===== src/rtl/seq_divider_pkg.sv =====
//------------------------------------------------------------------------------
// Module  : seq_divider_pkg
// Brief   : Shared calculator definitions: default width, FSM states, opcodes.
// Rev     : 1.0 - initial release
//------------------------------------------------------------------------------
`default_nettype none

package seq_divider_pkg;

  localparam int DEF_WIDTH = 8;

  typedef enum logic [1:0] {
    IDLE = 2'd0,
    CALC = 2'd1,
    DONE = 2'd2
  } state_t;

  typedef enum logic [1:0] {
    ADD  = 2'd0,
    SUB  = 2'd1,
    MULT = 2'd2,
    DIV  = 2'd3
  } op_t;

endpackage

`default_nettype wire


===== src/rtl/seq_divider_div_step.sv =====
//------------------------------------------------------------------------------
// Module  : div_step
// Brief   : One restoring shift-compare-subtract step of the divider.
// Rev     : 1.0 - initial release
//------------------------------------------------------------------------------
`default_nettype none

module div_step
  import seq_divider_pkg::*;
#(
  parameter int WIDTH = DEF_WIDTH
) (
  input  logic [WIDTH-1:0] rem_in,
  input  logic             dvd_bit,
  input  logic [WIDTH-1:0] divisor,
  output logic [WIDTH-1:0] rem_out,
  output logic             q_bit
);

  logic [WIDTH:0]   w_shift;
  logic [WIDTH-1:0] w_diff;

  // The shifted partial remainder needs one extra bit for the carry; once the
  // subtraction happens the true result is below the divisor, so W bits hold it.
  always_comb begin
    w_shift = {rem_in, dvd_bit};
    w_diff  = w_shift[WIDTH-1:0] - divisor;
    q_bit   = (w_shift >= {1'b0, divisor});
    rem_out = q_bit ? w_diff : w_shift[WIDTH-1:0];
  end

endmodule

`default_nettype wire


===== src/rtl/seq_divider.sv =====
//------------------------------------------------------------------------------
// Module  : seq_divider
// Brief   : Unsigned restoring sequential divider, one quotient bit per clock.
// Rev     : 1.0 - initial release
//------------------------------------------------------------------------------
`default_nettype none

module seq_divider
  import seq_divider_pkg::*;
#(
  parameter int WIDTH = DEF_WIDTH
) (
  input  logic             clk,
  input  logic             rst,
  input  logic             start,
  input  logic [WIDTH-1:0] dividend,
  input  logic [WIDTH-1:0] divisor,
  output logic             busy,
  output logic             done,
  output logic [WIDTH-1:0] quotient,
  output logic [WIDTH-1:0] remainder,
  output logic             div_by_zero
);

  localparam int                c_cnt_w     = $clog2(WIDTH + 1);
  localparam logic [c_cnt_w-1:0] c_last_iter = c_cnt_w'(WIDTH - 1);

  state_t             r_state;
  state_t             w_state_next;
  logic [c_cnt_w-1:0] r_cnt;
  logic [WIDTH-1:0]   r_dvd;
  logic [WIDTH-1:0]   r_dvs;
  logic [WIDTH-1:0]   r_prem;
  logic               r_busy;
  logic               r_done;
  logic [WIDTH-1:0]   r_quotient;
  logic [WIDTH-1:0]   r_remainder;
  logic               r_div_by_zero;
  logic               w_busy_next;
  logic               w_done_next;
  logic               w_q_bit;
  logic [WIDTH-1:0]   w_prem_next;
  logic [WIDTH-1:0]   w_dvd_next;

  div_step #(.WIDTH(WIDTH)) u_div_step (
    .rem_in  (r_prem),
    .dvd_bit (r_dvd[WIDTH-1]),
    .divisor (r_dvs),
    .rem_out (w_prem_next),
    .q_bit   (w_q_bit)
  );

  // Quotient bits shift in behind the dividend bits being consumed.
  assign w_dvd_next = (r_dvd << 1) | WIDTH'(w_q_bit);

  always_ff @(posedge clk) begin
    if (!rst) r_state <= IDLE;
    else      r_state <= w_state_next;
  end

  always_comb begin
    w_state_next = r_state;
    case (r_state)
      IDLE, DONE: begin
        if (start) w_state_next = (divisor == '0) ? DONE : CALC;
        else       w_state_next = IDLE;
      end
      CALC: begin
        if (r_cnt == c_last_iter) w_state_next = DONE;
      end
      default: w_state_next = IDLE;
    endcase
  end

  // Flags are registered from the next state so they align with r_state.
  always_comb begin
    w_busy_next = (w_state_next == CALC);
    w_done_next = (w_state_next == DONE);
  end

  always_ff @(posedge clk) begin
    if (!rst) begin
      r_cnt         <= '0;
      r_dvd         <= '0;
      r_dvs         <= '0;
      r_prem        <= '0;
      r_busy        <= 1'b0;
      r_done        <= 1'b0;
      r_quotient    <= '0;
      r_remainder   <= '0;
      r_div_by_zero <= 1'b0;
    end else begin
      r_busy <= w_busy_next;
      r_done <= w_done_next;
      case (r_state)
        IDLE, DONE: begin
          if (start) begin
            r_dvd  <= dividend;
            r_dvs  <= divisor;
            r_prem <= '0;
            r_cnt  <= '0;
            if (divisor == '0) begin
              r_quotient    <= '1;
              r_remainder   <= dividend;
              r_div_by_zero <= 1'b1;
            end
          end
        end
        CALC: begin
          r_dvd  <= w_dvd_next;
          r_prem <= w_prem_next;
          r_cnt  <= r_cnt + c_cnt_w'(1);
          if (r_cnt == c_last_iter) begin
            r_quotient    <= w_dvd_next;
            r_remainder   <= w_prem_next;
            r_div_by_zero <= 1'b0;
          end
        end
        default: ;
      endcase
    end
  end

  assign busy        = r_busy;
  assign done        = r_done;
  assign quotient    = r_quotient;
  assign remainder   = r_remainder;
  assign div_by_zero = r_div_by_zero;

endmodule

`default_nettype wire

===== config.mk =====
export PLATFORM = asap7
export DESIGN_NAME = seq_divider
export DESIGN_NICKNAME = d
export VERILOG_FILES = /design/src/rtl/seq_divider_pkg.sv /design/src/rtl/seq_divider_div_step.sv /design/src/rtl/seq_divider.sv
export SDC_FILE = /design/constraint.sdc
export NUM_CORES = 1
export LEC_CHECK = 0
export BUFFER_PORTS_ARGS = -buffer_cell BUFx2_ASAP7_75t_R
export CAP_MARGIN = 20
export CORE_AREA = 1.5 1.5 11.3 11.5
export CORNER = WC
export DETAILED_ROUTE_END_ITERATION = 8
export DIE_AREA = 0 0 12.8 13
export HOLD_SLACK_MARGIN = 12.0
export PLACE_DENSITY = 0.68
export SLEW_MARGIN = 5
export SYNTH_ARGS = -nofsm -noshare
export SYNTH_HDL_FRONTEND = slang
export SYNTH_SLANG_ARGS = --single-unit

===== constraint.sdc =====
# times in ps, capacitances in fF
create_clock -name clk -period 500 [get_ports clk]
set_input_delay 25 -clock clk [delete_from_list [all_inputs] [get_ports clk]]
set_output_delay 25 -clock clk [all_outputs]
set_load 3 [all_outputs]

== Word-level counts from Yosys, hierarchy flattened ==
Cells that the tools add are included.
Storage, ports and cells
  output and inout port bits: 19
  bits of input ports: 19
  logic and storage cells: 52
  register bits after elaboration: 49
  bits in read-only memories: 0
  memory bits (writable): 0
  memories kept: 0
  bits in latches: 0
Cells by class
  $add $sub $neg: 2
  bitwise gates (word level): 1
  mux-type cells: 23
  divide/modulo/power cells: 0
  reduce and logical (&&, ||, !) cells: 7
  magnitude comparators: 1
  multiply operators: 0
  equality and inequality tests: 8
  shift operators: 0
Operators with widths (count)
  $mux W8: 9
  $pmux W8 S2: 4
  $ge A9 B8 Y1: 1
  $logic_not A8 Y1: 1
  $or A8 B1 Y8: 1
  $pmux W4 S2: 1
  $sub A8 B8 Y8: 1
  $mux W2: 3
  $ne A2 B2 Y1 const B: 3
  $add A4 B1 Y4 const B: 1
  $eq A2 B1 Y1 const B: 2
  $eq A2 B2 Y1 const B: 2
  $eq A4 B3 Y1 const B: 1
  $mux W4: 1
  $pmux W2 S2: 1
  $reduce_and A2 Y1: 2
  $reduce_and A4 Y1: 1
  $mux W1: 3
  $logic_not A2 Y1: 1
  $pmux W1 S2: 1
  $reduce_bool A2 Y1: 1
  $reduce_or A2 Y1: 1

== Longest topological paths before layout ==
Gate-level depths: netlist of the first run.
  word-level depth: 5
  mapped depth: 10
  mapped depth without buffers: 9

== Cells and area by module ==
A second synthesis of the first run with hierarchy kept.
Second synthesis, totals
  cell total of the unflattened synthesis: 329
  area, all modules: 41.961 µm²
Modules (own cells, without submodules)
  seq_divider: seq. area each 13.705 µm², instances 1, area each 32.178 µm², cells an instance 242
  div_step: seq. area each 0.000 µm², instances 1, area each 9.783 µm², cells an instance 87

== Worst setup path after synthesis of the first run ==
Ideal clock, no wire load.
  path type: register to register
  from: register r_dvs[5]
  to: register r_remainder[0] (netlist: remainder[0])
  required time: 472.6 ps
  buffers on the path: 2
  setup slack: -31.1 ps
  data arrival time: 503.7 ps
  clock period less this slack: 531.1 ps
  setup time: 27.4 ps
  cell stages (with the launch flop): 10
  cell sequence: DFFHQNx1 > XNOR2x2 > NAND3x2 > OR5x1 > OA211x2 > BUFx6f > OAI21x1 > BUFx3 > AND5x1 > OR3x2
Between the ends
  longest elaborated chain between the ends: 4
Ends and longest elaborated chain
  from (decl): RTL line seq_divider.sv:32  | logic [WIDTH-1:0] r_dvs;
  from (signal assigned): RTL line seq_divider.sv:99  | r_dvs <= divisor;
  $ge A9 B8 Y1: RTL line seq_divider_div_step.sv:28  | q_bit = (w_shift >= {1'b0, divisor});
  $mux W8: RTL line seq_divider_div_step.sv:29  | rem_out = q_bit ? w_diff : w_shift[WIDTH-1:0];
  $mux W8: RTL line seq_divider.sv:113  | if (r_cnt == c_last_iter) begin
  $pmux W8 S2: RTL line seq_divider.sv:95  | case (r_state)
  to (signal assigned): RTL line seq_divider.sv:104  | r_remainder <= dividend;
  to (signal assigned): RTL line seq_divider.sv:115  | r_remainder <= w_prem_next;
  to (decl): RTL line seq_divider.sv:37  | logic [WIDTH-1:0] r_remainder;
Every way passes these cells. The select of a mux whose other input is x is not followed.
A chain may end at the register's enable or synchronous reset.

== Final worst setup path of the first run ==
  from: register r_prem[2]
  to: register r_remainder[0] (netlist: remainder[0])
Between the ends
  longest elaborated chain between the ends: 4
Ends and longest elaborated chain
  from (decl): RTL line seq_divider.sv:33  | logic [WIDTH-1:0] r_prem;
  from (signal assigned): RTL line seq_divider.sv:111  | r_prem <= w_prem_next;
  $ge A9 B8 Y1: RTL line seq_divider_div_step.sv:28
  $mux W8: RTL line seq_divider_div_step.sv:29
  $mux W8: RTL line seq_divider.sv:113
  $pmux W8 S2: RTL line seq_divider.sv:95
Every way passes these cells. The select of a mux whose other input is x is not followed.

==> results of run 1 <==
layer usage:
metal,vias to the layer above,global-route usage,share of wire
M7,-,0,0
M3,215,0.138,0.48
M6,0,0,0
M1,1305,-,-
M4,41,0.0167,0.079
M5,0,0.0184,0.030
M2,1787,0.150,0.41
power groups by stage:
stage                     combinational [mW]  sequential [mW]  clock [mW]
after floorplan                       0.0703            0.102           0
after global routing                  0.0892           0.0987      0.0602
after CTS                             0.0809           0.0983      0.0584
final                                 0.0861           0.0983      0.0580
after detailed placement              0.0784            0.102           0
after global placement                0.0779            0.102           0
path summary, 6_finish.rpt:
check	start	endpoint	slack [ps]	cells after the start
min reg2reg	r_prem[7]	r_prem[7]	103	2
max reg2reg	r_prem[2]	remainder[0]	14	7
max	r_prem[2]	remainder[0]	14	7
min	dividend[7]	remainder[7]	17	4
what timing repair did:
item,4_1_cts,5_1_grt
resized for setup,0,1
endpoints found under the setup margin,0,2
hold endpoints to repair,21,1
hold buffers,21,1
setup buffers,0,2
sequential cells by signal, summed over array words and instances (netlist names):
| register | cells |
|---|---|
| div_by_zero | 1 |
| quotient | 8 |
| r_cnt | 4 |
| r_dvd | 8 |
| r_dvs | 8 |
| r_prem | 8 |
| r_state | 2 |
| remainder | 8 |
area by class of cell:
cell class / instances / area (um^2)
flip-flops and latches: 47 / 13.7
inverters: 38 / 1.71
repair buffers: 87 / 6.37
clock inverters: 1 / 0.117
clock buffers: 7 / 0.875
multi-input cells: 225 / 23.9
well taps: 72 / 2.10
fillers: 504 / 46.2
Yosys cell counts (all sizes together) (3+ instances only):
master	count	share of area
DFFHQN	47	0.32
BUF	41	0.074
INV	38	0.040
OA21	35	0.084
AO21	29	0.060
OA211	28	0.077
NAND2	22	0.045
AND3	17	0.035
AND2	14	0.029
NOR2	14	0.029
OR3	8	0.017
XNOR2	8	0.030
OR2	7	0.014
AO22	5	0.015
AO32	5	0.014
XOR2	4	0.015
AND5	3	0.0083
AO221	3	0.010
OAI21	3	0.0083
cell usage in the layout (no fill, tap or decap), types with 3 or more instances in the layout:
cell and n:
OAI21x1_ASAP7_75t_R 4, AO22x1_ASAP7_75t_R 5, INVx1_ASAP7_75t_R 36, AND3x1_ASAP7_75t_R 17
NAND2x1_ASAP7_75t_R 22, AO32x1_ASAP7_75t_R 5, OR3x1_ASAP7_75t_R 7, XNOR2x2_ASAP7_75t_R 8
OA211x2_ASAP7_75t_R 28, XOR2x2_ASAP7_75t_R 4, AND2x2_ASAP7_75t_R 14, OA21x2_ASAP7_75t_R 35
AO221x1_ASAP7_75t_R 3, AO21x1_ASAP7_75t_R 29, BUFx2_ASAP7_75t_R 91, OR2x2_ASAP7_75t_R 7
DFFHQNx1_ASAP7_75t_R 47, NOR2x1_ASAP7_75t_R 14, AND5x1_ASAP7_75t_R 3
through the flow:
stage          TNS (ps)  total power [mW]
6_report              0             0.242
5_1_grt               0             0.248
4_1_cts               0             0.238
3_5_place_dp          0             0.180
3_3_place_gp          0             0.180
2_1_floorplan      -109             0.173
worst max-delay path: stages (launching register included):
cell                  delay (ps)
DFFHQNx1_ASAP7_75t_R         111
XNOR2x2_ASAP7_75t_R           56
NAND2x1_ASAP7_75t_R           23
OR5x1_ASAP7_75t_R             63
OA211x2_ASAP7_75t_R           76
OAI21x1_ASAP7_75t_R           37
AND5x1_ASAP7_75t_R            73
OR3x2_ASAP7_75t_R             29
kinds of logic (layout without fill, tap and decap cells):
group / Yosys count / after routing / share of synthesized area
adder cells (fa/ha/maj): 2 / 2 / 0.00792
buffers and inverters: 79 / 133 / 0.114
AND/OR/NAND/NOR: 94 / 94 / 0.209
XOR/XNOR: 12 / 12 / 0.0455
flip-flops: 47 / 47 / 0.324
AO/OA/AOI/OAI: 116 / 117 / 0.301
==> qor.tcl, run 1 <==
set qor(n_antenna_cell) 0
set qor(finalWirelength_um) 931
set qor(criticalPathCategory) {reg2reg}
set qor(fp.dieArea_um2) 166
set qor(comb_power_share) 0.355
set qor(route.m3.wl_um) 448
set qor(detailed_routing_iteration_count_for_the_pre_antenna_repair_pass) 4
set qor(final_cell_count_no_fill) 477
set qor(clkSinkCount) 47
set qor(layout.core_utilization) 0.514
set qor(core.rowCount) 36
set qor(timing.hold.ws_ps) 17.2
set qor(floorplan.initialDensity) 0.446
set qor(synth.ff_latch_count) 47
set qor(vias_in_the_first_global_route) 3050
set qor(finalWorstSetupSlack_ps) 13.6
set qor(grt_setup_unrepaired) {no}
set qor(clk_path_buf_depth) 2
set qor(clock-skew-final_ps) 9.99
set qor(post_route_cells_drive_above_1_share) 0.494
set qor(timing.final.setup_violations) 0
set qor(slew_viol_final) 0
set qor(grt_use_total) 0.0669
set qor(irDropWorstVdd_mv) 1.50
set qor(cp_data_arrival_time_ps) 558
set qor(gr-total-overflow) 0
set qor(number_of_placed_i_o_pins) 38
set qor(worstSkewPairLatency_ps) 89
set qor(gp_congestion) 0.546
set qor(synth.avg_cell_area_um2) 0.121
set qor(endpoint_kind) {flip-flop}
set qor(cts_tree) {done}
set qor(ys_dominant_reg_cell) {DFFHQNx1_ASAP7_75t_R}
set qor(h-tree-depth) 2
set qor(floorplan.die.width_um) 12.8
set qor(wl_m2_um) 379
set qor(status) {finished, final reports clean}
set qor(dpl_cell_area_um2) 45.9
set qor(required_worst_endpoint_ps) 571
set qor(netlist-cell-type-count) 38
set qor(io_buffers) 37
set qor(maximum_fanout_count_along_the_critical_path) 9
set qor(synthesis.nets) 370
set qor(m4_wirelength_um) 74
set qor(dieHeight_um) 13
set qor(power-per-cell-area_nw_per_um2) 4970
set qor(count_of_unresolved_drc_violations_after_routing) 0
set qor(internal_power_mw) 0.162
set qor(switching_power_as_a_share_of_total_power) 0.330
set qor(power_frac_seq) 0.406
set qor(post_synth_instance_area_um2) 42.3
set qor(dp_hpwl_um) 696
set qor(drv.max_cap_violation_count) 0
set qor(numPlacedInstances) 444
set qor(grt_start_max_net_pins) 37
set qor(via_per_inst) 7.02
set qor(critical_path.startpoint_type) {flip-flop}
set qor(clk_transition_reported_paths_ps) 74
set qor(worst_setup_slack_after_placement_ps) 14.3
set qor(power_switching_mw) 0.0799
set qor(core_area_um2) 95.0
set qor(tritoncts.num_buffers) 5
set qor(hold_violation_total_from_the_final_report) 0
set qor(final_antenna_net_count) 0
set qor(tightest_slew_ps) 127
set qor(clock.fmax_mhz) 2060
set qor(post_drt_wl_per_cell_um) 1.95
set qor(final_period_utilization) 0.973
set qor(cts.root.buffer_cell) {BUFx2_ASAP7_75t_R}
set qor(fraction_of_registers_with_async_set_or_reset_after_synthesis) 0
set qor(clkPwrFrac) 0.239
set qor(grt_first_pass_wirelength_um) 1460
set qor(drt_iter0_drc) 84
set qor(design.final.nets) 424
set qor(synth_seq_area_share) 0.324
set qor(routed-via-count) 3348
set qor(period_needed_ps) 486
set qor(power.static_leakage_nw) 629
set qor(syn_inst) 350
set qor(slew_headroom) 0.602
set qor(hold_class) {in2reg}
set qor(final_cell_area_um2) 48.8
set qor(area_growth_from_synthesis_to_final_layout_pct) 15.3
set qor(ys.warnings.count) 1
(Power assumes the default switching activity.)
==> inputs of run 2 (changes only) <==
--- a/config.mk
+++ b/config.mk
@@ -5,14 +5,14 @@
 export SDC_FILE = /design/constraint.sdc
 export NUM_CORES = 1
 export LEC_CHECK = 0
-export BUFFER_PORTS_ARGS = -buffer_cell BUFx2_ASAP7_75t_R
 export CAP_MARGIN = 20
 export CORE_AREA = 1.5 1.5 11.3 11.5
 export CORNER = WC
 export DETAILED_ROUTE_END_ITERATION = 8
 export DIE_AREA = 0 0 12.8 13
+export DONT_BUFFER_PORTS = 1
 export HOLD_SLACK_MARGIN = 12.0
-export PLACE_DENSITY = 0.68
+export REMOVE_ABC_BUFFERS = 1
 export SLEW_MARGIN = 5
 export SYNTH_ARGS = -nofsm -noshare
 export SYNTH_HDL_FRONTEND = slang
==> qor.tcl, run 2 (synthesis results as in run 1) <==
set qor(cp_data_arrival_time_ps) 568 ;# +10 ps
set qor(fp.dieArea_um2) 166 ;# unchanged
set qor(required_worst_endpoint_ps) 572 ;# about the same
set qor(tritoncts.num_buffers) 5 ;# unchanged
set qor(p_total_mw) 0.247 ;# +2.1%
set qor(criticalPathCategory) {reg2reg}
set qor(io_buffers) 0 ;# -100%
set qor(timing.final.setup_violations) 0 ;# unchanged
set qor(design.final.nets) 416 ;# -1.9%
set qor(hold_violation_total_from_the_final_report) 0 ;# unchanged
set qor(timing.critical_path.mode_cell) {BUFx2_ASAP7_75t_R}
set qor(m4_wirelength_um) 96 ;# +30%
set qor(worstPathBufferInverterCount) 2 ;# +2
set qor(vias_in_the_first_global_route) 2914 ;# -4.5%
set qor(floorplan.die.width_um) 12.8 ;# unchanged
set qor(core.rowCount) 36 ;# unchanged
set qor(number_of_placed_i_o_pins) 38 ;# unchanged
set qor(worst_setup_slack_after_placement_ps) 14.9 ;# +0.554 ps
set qor(final_cell_count_no_fill) 469 ;# -1.7%
set qor(clk_path_buf_depth) 2 ;# unchanged
set qor(period_needed_ps) 496 ;# +9.79 ps
set qor(floorplan.initialDensity) 0.446 ;# unchanged
set qor(final_period_utilization) 0.992 ;# +0.0196
set qor(clk_transition_reported_paths_ps) 79 ;# +4 ps
set qor(gr-total-overflow) 0 ;# unchanged
set qor(power_frac_seq) 0.398 ;# -0.008
set qor(cp_cell_instances) {BUFx2 > XOR2x2 > OR5x1 > OA211x2 > OA21x2 > AO32x1 > BUFx2 > NOR3x1}
set qor(r2r-start) {r_dvs[0]}
set qor(maximum_fanout_count_along_the_critical_path) 5 ;# -4
set qor(via_per_inst) 7.01 ;# about the same
set qor(finalWirelength_um) 944 ;# +1.4%
set qor(switching_power_as_a_share_of_total_power) 0.336 ;# +0.00668
set qor(internal_power_mw) 0.164 ;# +1.1%
set qor(finalWorstSetupSlack_ps) 3.83 ;# -9.79 ps
set qor(cts_tree) {done}
set qor(setup-tns-final_ps) 0 ;# unchanged
set qor(layout.cells.most_common) {BUFx2_ASAP7_75t_R}
set qor(routed-via-count) 3290 ;# -1.7%
set qor(slew_viol_final) 0 ;# unchanged
set qor(grt_first_pass_wirelength_um) 1470 ;# +0.20%
set qor(worstSkewPairLatency_ps) 93 ;# +3 ps
set qor(power.static_leakage_nw) 610 ;# -2.9%
set qor(final_antenna_net_count) 0 ;# unchanged
set qor(clock-skew-final_ps) 12.7 ;# +2.75 ps
set qor(irDropWorstVdd_mv) 2.18 ;# +45%
set qor(slowest_stage) {DFFHQNx1_ASAP7_75t_R}
set qor(post_drt_wl_per_cell_um) 2.01 ;# +3.1%
set qor(dp_hpwl_um) 661 ;# -5.0%
set qor(worstHoldStart) {divisor[1]}
set qor(drt_iter0_drc) 77 ;# -8.3%
set qor(power_switching_mw) 0.0832 ;# +4.2%
set qor(grt_use_total) 0.0672 ;# +0.000358
set qor(grt_start_max_net_pins) 50 ;# +35%
set qor(slew_headroom) 0.218 ;# -0.385
set qor(gp_congestion) 0.558 ;# +2.1%
set qor(worst-r2r-cell-count) 8 ;# +1
set qor(r2r-end) {remainder[6]}
set qor(n_antenna_cell) 0 ;# unchanged
set qor(worstHoldPathCells) 3 ;# -1
set qor(power-per-cell-area_nw_per_um2) 5090 ;# +2.6%
set qor(grt_setup_unrepaired) {no}
set qor(route.m3.wl_um) 449 ;# +0.22%
set qor(endpoint_kind) {flip-flop}
set qor(tightest_slew_ps) 250 ;# +123 ps
set qor(status) {finished, final reports clean}
set qor(highest_count_cells_in_the_layout_ignoring_fill_and_taps) {81 x BUFx2_ASAP7_75t_R, 47 x DFFHQNx1_ASAP7_75t_R, 35 x INVx1_ASAP7_75t_R, 35 x OA21x2_ASAP7_75t_R}
set qor(critical_path.startpoint_type) {flip-flop}
set qor(wl_m2_um) 383 ;# +1.1%
set qor(min_to) {r_state[0]}
set qor(cts.root.buffer_cell) {BUFx2_ASAP7_75t_R}
set qor(drv.max_cap_violation_count) 0 ;# unchanged
set qor(numPlacedInstances) 407 ;# -8.3%
set qor(dieHeight_um) 13 ;# unchanged
set qor(h-tree-depth) 2 ;# unchanged
set qor(hold_class) {in2reg}
set qor(cp_slowest_stage_delay_ps) 108 ;# -3 ps
set qor(r2r_slack_ps) 4 ;# -10 ps
set qor(core_area_um2) 95.0 ;# unchanged
set qor(count_of_unresolved_drc_violations_after_routing) 0 ;# unchanged
set qor(post_route_cells_drive_above_1_share) 0.489 ;# -0.00516
set qor(comb_power_share) 0.355 ;# about the same
set qor(critical-path-top-delay-family) {compound AO/OA/AOI/OAI gates}
set qor(clkPwrFrac) 0.247 ;# +0.008
set qor(clock.fmax_mhz) 2020 ;# -2.0%
set qor(area_growth_from_synthesis_to_final_layout_pct) 14.7
set qor(detailed_routing_iteration_count_for_the_pre_antenna_repair_pass) 3 ;# -1
set qor(clkSinkCount) 47 ;# unchanged
-- run 2: cell type report --
class | count | area, um^2
Tap cell | 72 | 2.10
Fill cell | 482 | 46.4
Clock buffer | 6 | 0.802
Sequential cell | 47 | 13.7
Timing Repair Buffer | 78 | 5.72
Clock inverter | 2 | 0.467
Inverter | 38 | 1.72
Multi-Input combinational cell | 226 | 24.1
-- run 2: tightest hold or removal path, cell delays in order --
cell	delay, ps
OR4x1_ASAP7_75t_R	24
OA21x2_ASAP7_75t_R	33
OA21x2_ASAP7_75t_R	29
-- run 2: through the flow --
step	util	area, um^2	hold slack [ps]
floorplan	-	39.2	28.3
global placement	0.455	43.2	34.7
detailed placement	0.455	43.2	36.1
CTS	0.505	48.0	13.2
global route	0.511	48.6	12.3
finish	0.511	48.6	15.1
-- run 2: power groups by stage --
stage / clock, mW / combinational, mW / sequential, mW
6_report: 0.0611 / 0.0880 / 0.0984
5_1_grt: 0.0640 / 0.0917 / 0.0989
4_1_cts: 0.0616 / 0.0813 / 0.0984
3_5_place_dp: 0 / 0.0744 / 0.102
3_3_place_gp: 0 / 0.0743 / 0.102
2_1_floorplan: 0 / 0.0605 / 0.103
-- run 2: routing by layer --
layer | track usage | part of all wire
M7 | 0 | 0
M6 | 0 | 0
M5 | 0.0107 | 0.016
M4 | 0.0210 | 0.10
M3 | 0.129 | 0.48
M2 | 0.165 | 0.41
-- run 2: worst max path at each step --
stage | start | endpoint | slack [ps] | cells past startpoint
4_1_cts | r_dvs[0] | r_prem[4] | 3 | 9
3_5_place_dp | r_dvs[0] | r_prem[4] | 15 | 9
2_1_floorplan | r_state[0] | remainder[0] | -55 | 7
3_3_place_gp | r_dvs[0] | r_prem[4] | 10 | 9
6_report | r_dvs[0] | remainder[6] | 4 | 8
5_1_grt | r_dvs[0] | remainder[6] | 0.2 | 8
-- run 2: timing repair --
item,in CTS,in global routing
pin swaps,0,1
gates resized for setup,0,3
hold endpoints to repair,47,1
setup endpoints to repair,2,9
setup buffers,1,3
gates cloned,0,2
hold buffers,47,1
==> inputs of run 3 (changes only) <==
--- a/config.mk
+++ b/config.mk
@@ -6,10 +6,10 @@
 export NUM_CORES = 1
 export LEC_CHECK = 0
 export CAP_MARGIN = 20
-export CORE_AREA = 1.5 1.5 11.3 11.5
+export CORE_AREA = 1.5 1.5 8.5 15.6
 export CORNER = WC
 export DETAILED_ROUTE_END_ITERATION = 8
-export DIE_AREA = 0 0 12.8 13
+export DIE_AREA = 0 0 10 17.1
 export DONT_BUFFER_PORTS = 1
 export HOLD_SLACK_MARGIN = 12.0
 export REMOVE_ABC_BUFFERS = 1
==> qor.tcl, run 3 (synthesis results as in run 1) <==
set qor(status) {finished, final reports clean}
set qor(area_growth_from_synthesis_to_final_layout_pct) 11.2
set qor(post_drt_wl_per_cell_um) 2.01 ;# about the same
set qor(via_per_inst) 6.50 ;# -7.3%
set qor(timing.final.setup_violations) 0 ;# unchanged
set qor(gp_congestion) 0.515 ;# -7.7%
set qor(gr-total-overflow) 0 ;# unchanged
set qor(worstSkewPairLatency_ps) 83 ;# -9 ps
set qor(worstHoldPathCells) 3 ;# unchanged
set qor(n_antenna_cell) 0 ;# unchanged
set qor(worst_setup_slack_after_placement_ps) 17.5 ;# +2.57 ps
set qor(maximum_fanout_count_along_the_critical_path) 13 ;# +8
set qor(drt_iter0_drc) 50 ;# -35%
set qor(switching_power_as_a_share_of_total_power) 0.327 ;# -0.00963
set qor(layout.core_utilization) 0.491 ;# -0.0207
set qor(internal_power_mw) 0.149 ;# -9.0%
set qor(hold_violation_total_from_the_final_report) 0 ;# unchanged
set qor(grt_start_max_net_pins) 49 ;# -2.0%
set qor(timing.hold.ws_ps) 16.7 ;# +1.60 ps
set qor(finalWorstSetupSlack_ps) 12.2 ;# +8.35 ps
set qor(tritoncts.num_buffers) 5 ;# unchanged
set qor(comb_power_share) 0.363 ;# +0.008
set qor(post_route_cells_drive_above_1_share) 0.450 ;# -0.0383
set qor(finalWirelength_um) 957 ;# +1.4%
set qor(number_of_placed_i_o_pins) 38 ;# unchanged
set qor(period_needed_ps) 488 ;# -8.35 ps
set qor(final_antenna_net_count) 0 ;# unchanged
set qor(routed-via-count) 3088 ;# -6.1%
set qor(detailed_routing_iteration_count_for_the_pre_antenna_repair_pass) 4 ;# +1
set qor(h-tree-depth) 2 ;# unchanged
set qor(p_total_mw) 0.222 ;# -10%
set qor(irDropWorstVdd_mv) 1.31 ;# -40%
set qor(endpoint_kind) {flip-flop}
set qor(hold_class) {in2reg}
set qor(clkPwrFrac) 0.194 ;# -0.053
set qor(vias_in_the_first_global_route) 2858 ;# -1.9%
set qor(wl_m2_um) 329 ;# -14%
set qor(final_period_utilization) 0.976 ;# -0.0167
set qor(tightest_slew_ps) 250 ;# -0.771 ps
set qor(cts.root.buffer_cell) {BUFx4_ASAP7_75t_R}
set qor(dp_hpwl_um) 733 ;# +11%
set qor(cts_tree) {done}
set qor(core.rowCount) 51 ;# +42%
set qor(clock-skew-final_ps) 6.16 ;# -6.58 ps
set qor(post_cts.repair.setup_buffers) 0 ;# -1
set qor(grt_setup_unrepaired) {no}
set qor(design.final.nets) 393 ;# -5.5%
set qor(setup-tns-final_ps) 0 ;# unchanged
set qor(slew_viol_final) 0 ;# unchanged
set qor(fp.dieArea_um2) 171 ;# +2.8%
set qor(floorplan.die.width_um) 10 ;# -22%
set qor(slew_headroom) 0.220 ;# +0.00241
set qor(io_buffers) 0 ;# unchanged
set qor(layout.cells.most_common) {BUFx2_ASAP7_75t_R}
set qor(worst-r2r-cell-count) 7 ;# -1
set qor(count_of_unresolved_drc_violations_after_routing) 0 ;# unchanged
set qor(clk_transition_reported_paths_ps) 36 ;# -43 ps
set qor(required_worst_endpoint_ps) 565 ;# -7 ps
set qor(critical_path.startpoint_type) {flip-flop}
set qor(power_frac_seq) 0.443 ;# +0.045
set qor(power_switching_mw) 0.0725 ;# -13%
set qor(grt_first_pass_wirelength_um) 1470 ;# about the same
set qor(floorplan.initialDensity) 0.441 ;# -0.00427
set qor(clock.fmax_mhz) 2050 ;# +1.7%
set qor(drv.max_cap_violation_count) 0 ;# unchanged
set qor(dieHeight_um) 17.1 ;# +32%
set qor(highest_count_cells_in_the_layout_ignoring_fill_and_taps) {56 x BUFx2_ASAP7_75t_R, 47 x DFFHQNx1_ASAP7_75t_R, 37 x INVx1_ASAP7_75t_R}
set qor(m4_wirelength_um) 58 ;# -40%
set qor(clk_path_buf_depth) 2 ;# unchanged
set qor(core_area_um2) 95.9 ;# +0.97%
set qor(cp_data_arrival_time_ps) 552 ;# -16 ps
set qor(criticalPathCategory) {reg2reg}
set qor(clkSinkCount) 47 ;# unchanged
set qor(power-per-cell-area_nw_per_um2) 4720 ;# -7.4%
set qor(power.static_leakage_nw) 575 ;# -5.8%
set qor(grt_use_total) 0.0675 ;# +0.000241
set qor(route.m3.wl_um) 541 ;# +20%
==> run 3: per-layer routing <==
layer / share of wire / GRT usage / vias to the layer above
M2: 0.34 / 0.125 / 1704
M1: - / - / 1240
M6: 0 / 0 / 0
M3: 0.57 / 0.160 / 122
M7: 0 / 0 / -
M4: 0.061 / 0.0150 / 22
M5: 0.028 / 0.0204 / 0
==> run 3: area by class of cell <==
class	count	area, um^2
multi-input combinational	224	23.8
timing repair buffer	57	4.21
tap	102	2.97
clock buffer	6	0.583
inverter	38	1.69
clock inverter	1	0.0729
fill	532	48.9
sequential	47	13.7
==> run 3: final timing paths <==
kind                                 start            to  slack (ps)
worst max-delay path             r_prem[5]  remainder[0]          12
worst min-delay path            divisor[4]      r_dvs[4]          17
worst max register to register   r_prem[5]  remainder[0]          12
worst min register to register   r_prem[7]     r_prem[7]         105
==> run 3: power groups by stage <==
| stage | logic (mW) | clock network, mW | registers, mW |
|---|---|---|---|
| CTS | 0.0803 | 0.0444 | 0.0984 |
| global route | 0.0841 | 0.0461 | 0.0987 |
| detailed placement | 0.0756 | 0 | 0.102 |
| global placement | 0.0753 | 0 | 0.102 |
| finish | 0.0806 | 0.0431 | 0.0984 |
| floorplan | 0.0605 | 0 | 0.103 |
==> run 3: timing repair <==
item / 4_1_cts / 5_1_grt
endpoints found under the hold margin: 47 / 1
gates resized for setup: 0 / 0
hold buffers: 30 / 1
==> run 3: per-stage QoR <==
stage | std cells | area [um^2]
2_1_floorplan | 309 | 39.2
3_3_place_gp | 437 | 44.1
3_5_place_dp | 437 | 44.1
4_1_cts | 474 | 47.0
5_1_grt | 475 | 47.1
6_report | 475 | 47.1
==> run 3: critical path: stages (launching register included) <==
cell                  delay, ps
DFFHQNx1_ASAP7_75t_R         90
XNOR2x2_ASAP7_75t_R          65
NAND3x2_ASAP7_75t_R          21
OR5x1_ASAP7_75t_R            63
OA211x2_ASAP7_75t_R          74
OAI21x1_ASAP7_75t_R          49
AND5x1_ASAP7_75t_R           79
OR3x2_ASAP7_75t_R            28
